**src/rtl/mbist_sequencer.sv**
```systemverilog
// MBIST write-all/read-all-compare sequencer that steps the background decoder's pattern select.
// Latency: one run is 2*depth cycles per pattern plus one drain cycle. Read compares retire one cycle after the read.
// Backpressure: none. A start request while busy is ignored, and holding start high after done chains runs back to back.
module mbist_sequencer #(
    parameter int ADDR_WIDTH   = 4,
    parameter int DATA_WIDTH   = 8,
    parameter int NUM_PATTERNS = 6
) (
    input  logic                  clk,
    input  logic                  rst_n,
    input  logic                  start,
    output logic [2:0]            q,
    input  logic [DATA_WIDTH-1:0] data_t,
    output logic [ADDR_WIDTH-1:0] mem_addr,
    output logic                  mem_we,
    output logic                  mem_re,
    input  logic [DATA_WIDTH-1:0] mem_rdata,
    output logic                  busy,
    output logic                  done,
    output logic                  fail,
    output logic [ADDR_WIDTH-1:0] fail_addr,
    output logic [2:0]            fail_q
);

    typedef enum logic [2:0] {
        IDLE  = 3'd0,
        WRITE = 3'd1,
        READ  = 3'd2,
        DRAIN = 3'd3,
        DONE  = 3'd4
    } state_t;

    localparam logic [ADDR_WIDTH-1:0] ADDR_LAST = '1;
    localparam logic [2:0]            Q_LAST    = 3'(NUM_PATTERNS - 1);

    state_t                  state, state_nxt;
    logic [2:0]              q_nxt;
    logic [ADDR_WIDTH-1:0]   addr_nxt;
    logic                    start_run;

    logic                    v_d;
    logic [DATA_WIDTH-1:0]   exp_d;
    logic [ADDR_WIDTH-1:0]   addr_d;
    logic [2:0]              q_d;

    assign mem_we    = (state == WRITE);
    assign mem_re    = (state == READ);
    assign busy      = (state == WRITE) || (state == READ) || (state == DRAIN);
    assign done      = (state == DONE);
    assign start_run = start && ((state == IDLE) || (state == DONE));

    always_comb begin
        state_nxt = state;
        q_nxt     = q;
        addr_nxt  = mem_addr;
        case (state)
            IDLE, DONE: begin
                q_nxt     = 3'd0;
                addr_nxt  = '0;
                state_nxt = start ? WRITE : IDLE;
            end
            WRITE: begin
                addr_nxt = mem_addr + 1'b1;
                if (mem_addr == ADDR_LAST) begin
                    state_nxt = READ;
                end
            end
            READ: begin
                addr_nxt = mem_addr + 1'b1;
                if (mem_addr == ADDR_LAST) begin
                    if (q == Q_LAST) begin
                        state_nxt = DRAIN;
                    end else begin
                        q_nxt     = q + 3'd1;
                        state_nxt = WRITE;
                    end
                end
            end
            DRAIN: begin
                q_nxt     = 3'd0;
                addr_nxt  = '0;
                state_nxt = DONE;
            end
            default: begin
                q_nxt     = 3'd0;
                addr_nxt  = '0;
                state_nxt = IDLE;
            end
        endcase
    end

    always_ff @(posedge clk or negedge rst_n) begin
        if (!rst_n) begin
            state    <= IDLE;
            q        <= 3'd0;
            mem_addr <= '0;
        end else begin
            state    <= state_nxt;
            q        <= q_nxt;
            mem_addr <= addr_nxt;
        end
    end

    // Each read is tagged with its own address and pattern, so its compare
    // lands correctly even after the sequencer has moved on to the next pattern or to DRAIN.
    always_ff @(posedge clk or negedge rst_n) begin
        if (!rst_n) begin
            v_d    <= 1'b0;
            exp_d  <= '0;
            addr_d <= '0;
            q_d    <= 3'd0;
        end else begin
            v_d <= mem_re;
            if (mem_re) begin
                exp_d  <= data_t;
                addr_d <= mem_addr;
                q_d    <= q;
            end
        end
    end

    always_ff @(posedge clk or negedge rst_n) begin
        if (!rst_n) begin
            fail      <= 1'b0;
            fail_addr <= '0;
            fail_q    <= 3'd0;
        end else if (start_run) begin
            fail      <= 1'b0;
            fail_addr <= '0;
            fail_q    <= 3'd0;
        end else if (v_d) begin
            // An unknown equality result falls through to the mismatch branch.
            if (mem_rdata == exp_d) begin
                fail <= fail;
            end else begin
                fail <= 1'b1;
                if (!fail) begin
                    fail_addr <= addr_d;
                    fail_q    <= q_d;
                end
            end
        end
    end

endmodule

```
**config.mk**
```make
export PLATFORM = asap7
export DESIGN_NAME = mbist_sequencer
export DESIGN_NICKNAME = d
export VERILOG_FILES = /design/src/rtl/mbist_sequencer.sv
export SDC_FILE = /design/constraint.sdc
export NUM_CORES = 1
export LEC_CHECK = 0
export ABC_AREA = 1
export BUFFER_PORTS_ARGS = -buffer_cell BUFx2_ASAP7_75t_R
export CAP_MARGIN = 20
export CORE_MARGIN = 1
export CORE_UTILIZATION = 61
export CORNER = BC
export CTS_CLUSTER_SIZE = 30
export DETAILED_ROUTE_END_ITERATION = 16
export PLACE_DENSITY_LB_ADDON = 0.25
export SYNTH_ARGS = -nofsm -noshare
export SYNTH_HDL_FRONTEND = slang
export SYNTH_SLANG_ARGS = --single-unit
```
**constraint.sdc**
```tcl
# times in ps, capacitances in fF
create_clock -name clk -period 395 [get_ports clk]
set_input_delay 39.5 -clock clk [delete_from_list [all_inputs] [get_ports clk]]
set_output_delay 39.5 -clock clk [all_outputs]
set_load 0.5 [all_outputs]
```
==> reports/results.tsv, run 1 <==
stage	metric	value	unit
drt	vias	1749	
global_route	grt_max_degree	35	
drt	drt_iter0_markers	29	
sta	slew_viol_final	0	
pwr	internal-power	0.342	mW
clock_network	cts_max_path_buffers	2	
pwr	leakage	16.2	nW
synth	synthCells	192	
sta	setup_tns	0	ps
clock_network	clk_pin_slew	22	ps
drt	drtAntennaViolNets	0	
critical_path	cp-startpoint	state[1]$_DFFE_PN0P_	
synth	ys_seq_elements	34	
global_route	grt_usage	7.16	%
pwr	pwr-share-clk	10.6	%
floorplan	initial_utilization	64.4	%
hold_path	hold_path_class	in2reg	
clock_network	cts_sinks	34	
critical_path	required	356	ps
global_route	grt.overflow.total	0	
layout	nets	283	
hold_path	worstHoldStart	data_t[5]	
critical_path	cp-start-kind	flop	
critical_path	r2r_slack	175	ps
clock_network	ctsResizeCount	0	
layout	finalNonFillerCells	312	
placed_design	place_area	33.0	um^2
synth	synth_warnings	1	
hold_path	worst_hold_path.num_cells	2	
sta	min_period	230	ps
synth	synth_cell_types	25	
synth	synthArstFlopShare	100	%
placed_design	portBuffers	37	
floorplan	die-area	76.9	um^2
pwr	p_per_area	17800	nW/um^2
sta	max-slew-margin-rel	65.9	%
pwr	p_switching	0.253	mW
floorplan	num_rows	24	
sta	fmax	4.34	GHz
drt	remaining_drc_errors	0	
sta	finalCritPeriodShare	58.3	%
pwr	combPwrFrac	53.4	%
layout	final_common_cell	BUFx2	
floorplan	io_pins	38	
layout	postLayoutCellArea	33.5	um^2
pwr	p_total	0.596	mW
sta	skew	3.07	ps
critical_path	r2r-end	q[2]$_DFFE_PN0P_	
sta	final-hold-violation-count	0	
placed_design	dp.final_hpwl	331	um
floorplan	core	43.4	um^2
drt	drt_first_pass_iters	3	
synth	syn_area_per_cell	0.146	um^2
drt	avgViaCountPerCell	5.61	
job	timing.max_cap.violations	0	
hold_path	holdPathEnd	exp_d[5]$_DFFE_PN0P_	
placed_design	gp_congestion	0.502	
critical_path	worstSetupPathType	reg2out	
critical_path	cp_max_fo	13	
clock_network	cts_root_buf	BUFx2	
synth	synth-seq-area-share	46.1	%
global_route	grt_pass1_vias	1655	
sta	tightest_slew	109	ps
clock_network	cts_tree	built	
global_route	grt_pass1_wl	693	um
run_status	outcome	completed	
critical_path	endpoint_kind	output port	
critical_path	worst_ep_arrival_time	191	ps
clock_network	clk_latency	37	ps
clock_network	cts_hold_buf	0	
clock_network	htreeDepth	2	
sta	rsz0062_at_grt	no	
clock_network	numCtsBuffers	5	
layout	final_layout_size_suffix_gt1_share	29.9	%
drt	wl_per_cell	1.32	um
floorplan	die-width	8.77	um
placed_design	dp_cells	305	
critical_path	ff2ff_path_depth	6	
pwr	peakVddDrop	3730	uV
floorplan	die_h	8.77	um
synth	synth_area	28.0	um^2
sta	worst_hold_slack	12.6	ps
synth	synth-main-ff-cell	DFFASRHQNx1	
layout	antenna_cells	0	
pwr	netSwitchingFraction	42.5	%
critical_path	reg2reg_from	state[1]$_DFFE_PN0P_	
layout	area_delta_synth_final	19.9	%
drt	totalWireLength	412	um
clock_network	post-cts-setup-buffers	0	
sta	setup_viol	0	
layout	final_cell_mix	44 x BUFx2, 34 x DFFASRHQNx1, 34 x TIEHIx1	
pwr	p_seq_share	36.1	%
-- routing by layer --
layer	up-vias	global-route usage, %	routed length, um	part of all wire [%]
M1	692	-	-	-
M2	936	14.9	147	36
M6	0	0	0	0
M4	28	2.95	40	9.7
M5	0	4.15	27	6.6
M3	93	13.5	196	48
M7	-	0	0	0
-- critical path, cell delays in order, from the launching register on --
cell	delay, ps
DFFASRHQNx1	57
INVx2	12
AND3x1	56
BUFx2	26
-- cell families after synthesis --
| group | share of synthesized area (%) |
|---|---|
| other | 0.156 |
| XOR/XNOR | 10.6 |
| flip-flops | 46.1 |
| AND/OR/NAND/NOR | 23.9 |
| AO/OA/AOI/OAI | 13.0 |
| buffers and inverters | 6.20 |
-- area by class of cell --
| type | instances | area, um^2 |
|---|---|---|
| flip-flops and latches | 34 | 12.9 |
| tie cells | 34 | 1.49 |
| multi-input cells | 127 | 13.3 |
| inverters | 24 | 1.15 |
| clock buffers | 7 | 0.510 |
| repair buffers | 38 | 2.78 |
| fillers | 216 | 9.87 |
| well taps | 48 | 1.40 |
-- stage by stage --
stage | worst slack (ps) | util (%)
final | 165 | 77.3
after global routing | 157 | 77.3
after CTS | 164 | 77.3
after detailed placement | 178 | 76.1
after global placement | 183 | 76.1
after floorplan | 224 | -
-- flip-flops by register name (all words and copies together) (netlist names) --
register,cells
q,3
exp_d,8
v_d,1
addr_d,4
fail_addr,4
mem_addr,4
q_d,3
fail_q,3
state,3
fail,1
-- power by group through the flow --
stage	Combinational [mW]	Sequential, mW	Clock (mW)
final	0.318	0.215	0.0629
after global routing	0.333	0.218	0.0670
after CTS	0.320	0.215	0.0636
after global placement	0.315	0.217	0
after detailed placement	0.319	0.219	0
after floorplan	0.281	0.214	0
-- how the worst max path moves through the flow --
stage	end	slack, ps	cells past startpoint
after floorplan	q[2]$_DFFE_PN0P_	224	7
after global placement	q[2]$_DFFE_PN0P_	183	6
after detailed placement	q[2]$_DFFE_PN0P_	178	6
after CTS	mem_re	164	3
after global routing	mem_re	157	3
final	mem_re	165	3
-- cells in the mapped netlist, types with 2 or more instances --
cell type / instances / area, um^2
AO21x2: 3 / 0.306
XOR2x2: 9 / 1.44
NAND2x1: 25 / 2.19
AO21x1: 15 / 1.31
INVx2: 5 / 0.292
AND2x2: 2 / 0.175
INVx1: 18 / 0.787
AND3x1: 8 / 0.700
DFFASRHQNx1: 34 / 12.9
NOR2x1: 33 / 2.89
XNOR2x2: 4 / 0.642
BUFx2: 2 / 0.146
NOR2x2: 2 / 0.292
XNOR2x1: 5 / 0.875
OA21x2: 5 / 0.510
BUFx3: 2 / 0.175
OAI21x1: 9 / 1.05
AOI21x1: 4 / 0.467
Power figures use the tool's default switching activity.
==> run 2: changes to the inputs <==
--- a/config.mk
+++ b/config.mk
@@ -9,7 +9,7 @@
 export BUFFER_PORTS_ARGS = -buffer_cell BUFx2_ASAP7_75t_R
 export CAP_MARGIN = 20
 export CORE_MARGIN = 1
-export CORE_UTILIZATION = 61
+export CORE_UTILIZATION = 51
 export CORNER = BC
 export CTS_CLUSTER_SIZE = 30
 export DETAILED_ROUTE_END_ITERATION = 16
==> constraint.sdc (replaced) <==
# times in ps, capacitances in fF
create_clock -name clk -period 186 [get_ports clk]
set_input_delay 18.6 -clock clk [delete_from_list [all_inputs] [get_ports clk]]
set_output_delay 18.6 -clock clk [all_outputs]
set_load 0.5 [all_outputs]
==> reports/results.tsv, run 2 (synthesis results as in run 1) <==
stage	metric	value	unit
critical_path	worst_ep_arrival_time	206	ps
critical_path	cp_max_fo	5	
critical_path	required	211	ps
critical_path	cp-start-kind	flop	
critical_path	cpMostUsedCell	AO21x2	
placed_design	place_area	33.5	um^2
clock_network	numCtsBuffers	5	
drt	avgViaCountPerCell	5.27	
global_route	grt.overflow.total	0	
drt	drt_iter0_markers	26	
global_route	grt_max_degree	35	
pwr	combPwrFrac	54.0	%
sta	skew	3.14	ps
pwr	p_switching	0.555	mW
placed_design	dp.final_hpwl	324	um
sta	final-hold-violation-count	0	
critical_path	critical_path_depth	7	
drt	totalWireLength	431	um
layout	final_cell_mix	52 x BUFx2, 34 x DFFASRHQNx1, 34 x TIEHIx1	
floorplan	num_rows	27	
critical_path	path_buf_inv	2	
sta	finalCritPeriodShare	97.1	%
sta	fmax	5.54	GHz
placed_design	portBuffers	37	
pwr	p_seq_share	32.1	%
sta	setup_viol	0	
drt	wl_per_cell	1.29	um
drt	drt_first_pass_iters	3	
clock_network	cts_max_path_buffers	2	
sta	setup_tns	0	ps
clock_network	cts_root_buf	BUFx2	
layout	final_common_cell	BUFx2	
floorplan	core	53.5	um^2
floorplan	die-area	88.4	um^2
sta	max-slew-margin-rel	65.4	%
layout	final_util	66.5	%
pwr	leakage	17.9	nW
pwr	p_per_area	38800	nW/um^2
sta	min_period	181	ps
hold_path	worst_hold_path.num_cells	3	
layout	antenna_cells	0	
pwr	pwr-share-clk	14.0	%
layout	area_delta_synth_final	27.3	%
drt	remaining_drc_errors	0	
sta	rsz0062_at_grt	no	
critical_path	cp_slowest_cell	DFFASRHQNx1	
global_route	grt_pass1_vias	1739	
drt	drtAntennaViolNets	0	
floorplan	die_h	9.40	um
layout	regMostFlops	exp_d	
placed_design	gp_congestion	0.504	
hold_path	hold_path_class	in2reg	
critical_path	path_cells	BUFx3 -> INVx1 -> OR3x2 -> AO21x2 -> NAND2x2 -> AND2x2 -> AO21x2	
drt	vias	1767	
clock_network	clk_pin_slew	23	ps
floorplan	initial_utilization	52.2	%
global_route	grt_pass1_wl	744	um
pwr	peakVddDrop	8950	uV
clock_network	htreeDepth	2	
pwr	internal-power	0.826	mW
run_status	outcome	completed	
global_route	grt_usage	6.67	%
clock_network	cts_tree	built	
critical_path	crit_path_max_incr_delay	48	ps
floorplan	die-width	9.40	um
sta	tightest_slew	111	ps
critical_path	endpoint_kind	flop	
critical_path	ff2ff_path_depth	7	
layout	postLayoutCellArea	35.6	um^2
layout	largest_reg_flops	8	
clock_network	clk_latency	37	ps
sta	slew_viol_final	0	
critical_path	worstSetupPathType	reg2reg	
floorplan	io_pins	38	
layout	final_layout_size_suffix_gt1_share	34.5	%
pwr	netSwitchingFraction	40.2	%
critical_path	cp_top_family	simple AND/OR/NAND/NOR gates	
job	timing.max_cap.violations	0	
clock_network	cts_sinks	34	
sta	worst_hold_slack	3.34	ps
layout	nets	299	
run 2: power by group through the flow:
| stage | Combinational, mW | Clock (mW) | Sequential (mW) |
|---|---|---|---|
| floorplan | 0.597 | 0 | 0.455 |
| global placement | 0.694 | 0 | 0.457 |
| detailed placement | 0.699 | 0 | 0.460 |
| CTS | 0.744 | 0.196 | 0.443 |
| global route | 0.783 | 0.204 | 0.449 |
| finish | 0.745 | 0.193 | 0.443 |
run 2: worst min-delay path, cell delays in order:
cell,delay [ps]
BUFx2,10
BUFx2,12
AO21x1,14
run 2: final cells by class:
class | instances | area [um^2]
multi-input cells | 127 | 13.4
clock buffers | 8 | 0.846
well taps | 54 | 1.57
repair buffers | 54 | 4.24
inverters | 24 | 1.15
flip-flops and latches | 34 | 12.9
tie cells | 34 | 1.49
fillers | 310 | 17.9
run 2: routing by layer:
| layer | up-vias | wire length, um | GRT usage (%) |
|---|---|---|---|
| M5 | 0 | 24 | 2.92 |
| M4 | 30 | 42 | 3.21 |
| M3 | 80 | 213 | 13.2 |
| M1 | 725 | - | - |
| M7 | - | 0 | 0 |
| M6 | 0 | 0 | 0 |
| M2 | 932 | 151 | 13.5 |
run 2: metrics by stage:
step           total power [mW]  setup WS [ps]  cells
5_1_grt                    1.44          0.399    335
4_1_cts                    1.38           2.93    334
3_3_place_gp               1.15           4.82    314
3_5_place_dp               1.16           2.37    314
6_report                   1.38           5.47    335
2_1_floorplan              1.05           14.9    225
run 2: timing repair:
item | CTS | global route
resized for setup | 4 | 0
gates cloned | 0 | 1
endpoints found under the setup margin | 1 | 1
setup buffers | 3 | 0
endpoints found under the hold margin | 27 | 0
hold buffers | 9 | 0
run 2: final timing paths:
check / slack (ps) / end / start
min in group asynchronous: 8 / q[0]$_DFFE_PN0P_ / rst_n
max in group asynchronous: 153 / exp_d[7]$_DFFE_PN0P_ / rst_n
hold reg to reg: 45 / fail_addr[3]$_DFFE_PN0P_ / fail_addr[3]$_DFFE_PN0P_
hold / removal: 3 / exp_d[3]$_DFFE_PN0P_ / data_t[3]
setup / recovery: 5 / q[2]$_DFFE_PN0P_ / state[2]$_DFFE_PN0P_
setup reg to reg: 5 / q[2]$_DFFE_PN0P_ / state[2]$_DFFE_PN0P_
==> run 3: changes to the inputs <==
--- a/config.mk
+++ b/config.mk
@@ -6,10 +6,10 @@
 export NUM_CORES = 1
 export LEC_CHECK = 0
 export ABC_AREA = 1
-export BUFFER_PORTS_ARGS = -buffer_cell BUFx2_ASAP7_75t_R
+export BUFFER_PORTS_ARGS = -buffer_cell BUFx4_ASAP7_75t_R
 export CAP_MARGIN = 20
 export CORE_MARGIN = 1
-export CORE_UTILIZATION = 51
+export CORE_UTILIZATION = 33
 export CORNER = BC
 export CTS_CLUSTER_SIZE = 30
 export DETAILED_ROUTE_END_ITERATION = 16
==> constraint.sdc (replaced) <==
# times in ps, capacitances in fF
create_clock -name clk -period 190 [get_ports clk]
set_input_delay 19 -clock clk [delete_from_list [all_inputs] [get_ports clk]]
set_output_delay 19 -clock clk [all_outputs]
set_load 0.5 [all_outputs]
==> reports/results.tsv, run 3 (synthesis results as in run 1) <==
stage	metric	value	unit
clock_network	cts_sinks	34	
critical_path	reg2reg_from	exp_d[1]$_DFFE_PN0P_	
clock_network	cts_tree	built	
global_route	grt_pass1_wl	808	um
layout	antenna_cells	0	
critical_path	worstSetupPathType	reg2out	
critical_path	endpoint_kind	output port	
pwr	p_total	1.41	mW
sta	skew	2.84	ps
layout	largest_reg_flops	8	
sta	fin_ws	8.54	ps
global_route	grt_pass1_vias	1787	
layout	final_util	46.0	%
placed_design	dp.final_hpwl	358	um
hold_path	hold_path_class	in2async	
floorplan	die-area	126	um^2
job	timing.max_cap.violations	0	
placed_design	portBuffers	37	
critical_path	required	171	ps
drt	remaining_drc_errors	0	
clock_network	numCtsBuffers	5	
drt	drt_first_pass_iters	2	
layout	nets	304	
critical_path	ff2ff_path_depth	7	
floorplan	initial_utilization	34.4	%
sta	finalCritPeriodShare	95.5	%
floorplan	core	81.3	um^2
sta	fmax	5.51	GHz
layout	finalNonFillerCells	352	
floorplan	die_h	11.2	um
sta	rsz0062_at_grt	no	
layout	area_delta_synth_final	33.9	%
placed_design	place_area	35.1	um^2
sta	worst_hold_slack	8.67	ps
clock_network	clk_pin_slew	23	ps
sta	tightest_slew	70.0	ps
global_route	grt.overflow.total	0	
placed_design	dp_cells	328	
run_status	outcome	completed	
drt	wl_per_cell	1.36	um
sta	final-hold-violation-count	0	
critical_path	r2r_slack	13	ps
sta	setup_viol	0	
clock_network	htreeDepth	2	
global_route	grt_usage	5.11	%
sta	setup_tns	0	ps
pwr	peakVddDrop	6660	uV
layout	final_cell_mix	38 x BUFx4, 34 x DFFASRHQNx1, 34 x TIEHIx1	
global_route	grt_max_degree	33	
clock_network	cts_root_buf	BUFx2	
floorplan	io_pins	38	
critical_path	r2r-end	fail_addr[2]$_DFFE_PN0P_	
floorplan	die-width	11.2	um
layout	final_layout_size_suffix_gt1_share	35.7	%
layout	final_common_cell	BUFx4	
clock_network	clk_latency	37	ps
layout	postLayoutCellArea	37.4	um^2
drt	drtAntennaViolNets	0	
layout	regMostFlops	exp_d	
drt	avgViaCountPerCell	5.19	
clock_network	cts_max_path_buffers	2	
sta	max-slew-margin-rel	78.1	%
critical_path	cp-start-kind	flop	
drt	totalWireLength	479	um
drt	drt_iter0_markers	31	
critical_path	worst_ep_arrival_time	162	ps
drt	vias	1826	
sta	slew_viol_final	0	
pwr	leakage	19.4	nW
sta	min_period	181	ps
floorplan	num_rows	33	
pwr	p_per_area	37500	nW/um^2
critical_path	cp_max_fo	14	
placed_design	gp_congestion	0.504	
placed_design	preCtsSetupSlack	11.8	ps
-- run 3: worst max path at each step --
stage                         start               end  depth (start not counted)
6_report       state[2]$_DFFE_PN0P_            mem_re                          3
5_1_grt        state[2]$_DFFE_PN0P_            mem_re                          3
4_1_cts        state[2]$_DFFE_PN0P_            mem_re                          3
3_5_place_dp   state[0]$_DFFE_PN0P_  q[2]$_DFFE_PN0P_                          5
3_3_place_gp   state[0]$_DFFE_PN0P_  q[2]$_DFFE_PN0P_                          5
2_1_floorplan  state[1]$_DFFE_PN0P_  q[2]$_DFFE_PN0P_                          7
-- run 3: repair_timing --
action | CTS | global route
setup endpoints to repair | 1 | 2
gates cloned | 1 | 0
hold buffers | 11 | 0
gates resized for setup | 4 | 0
hold endpoints to repair | 42 | 0
setup buffers | 1 | 3
-- run 3: area by class of cell --
type                    instances  area, um^2
fillers                       448        43.9
multi-input cells             127        13.4
flip-flops and latches         34        12.9
repair buffers                 59        5.73
well taps                      66        1.92
tie cells                      34        1.49
inverters                      24        1.15
clock buffers                   8       0.846
-- run 3: where the power goes --
group	switching [mW]	leakage (nW)	internal, mW
Combinational	0.372	15.1	0.409
Clock	0.0897	0.641	0.101
Sequential	0.0873	3.63	0.347
Total	0.549	19.4	0.856
-- run 3: per-layer routing --
metal	GRT usage, %	part of all wire, %	up-vias	routed length, um
M1	-	-	735	-
M3	9.95	49	76	234
M4	2.08	6.7	32	32
M5	2.26	6.1	0	29
M6	0	0	0	0
M2	10.8	38	983	182
M7	0	0	-	0
-- run 3: worst max-delay path: stages, from the launching register on --
cell,delay (ps)
DFFASRHQNx1,56
AND3x4,30
BUFx12f,15
BUFx4,20
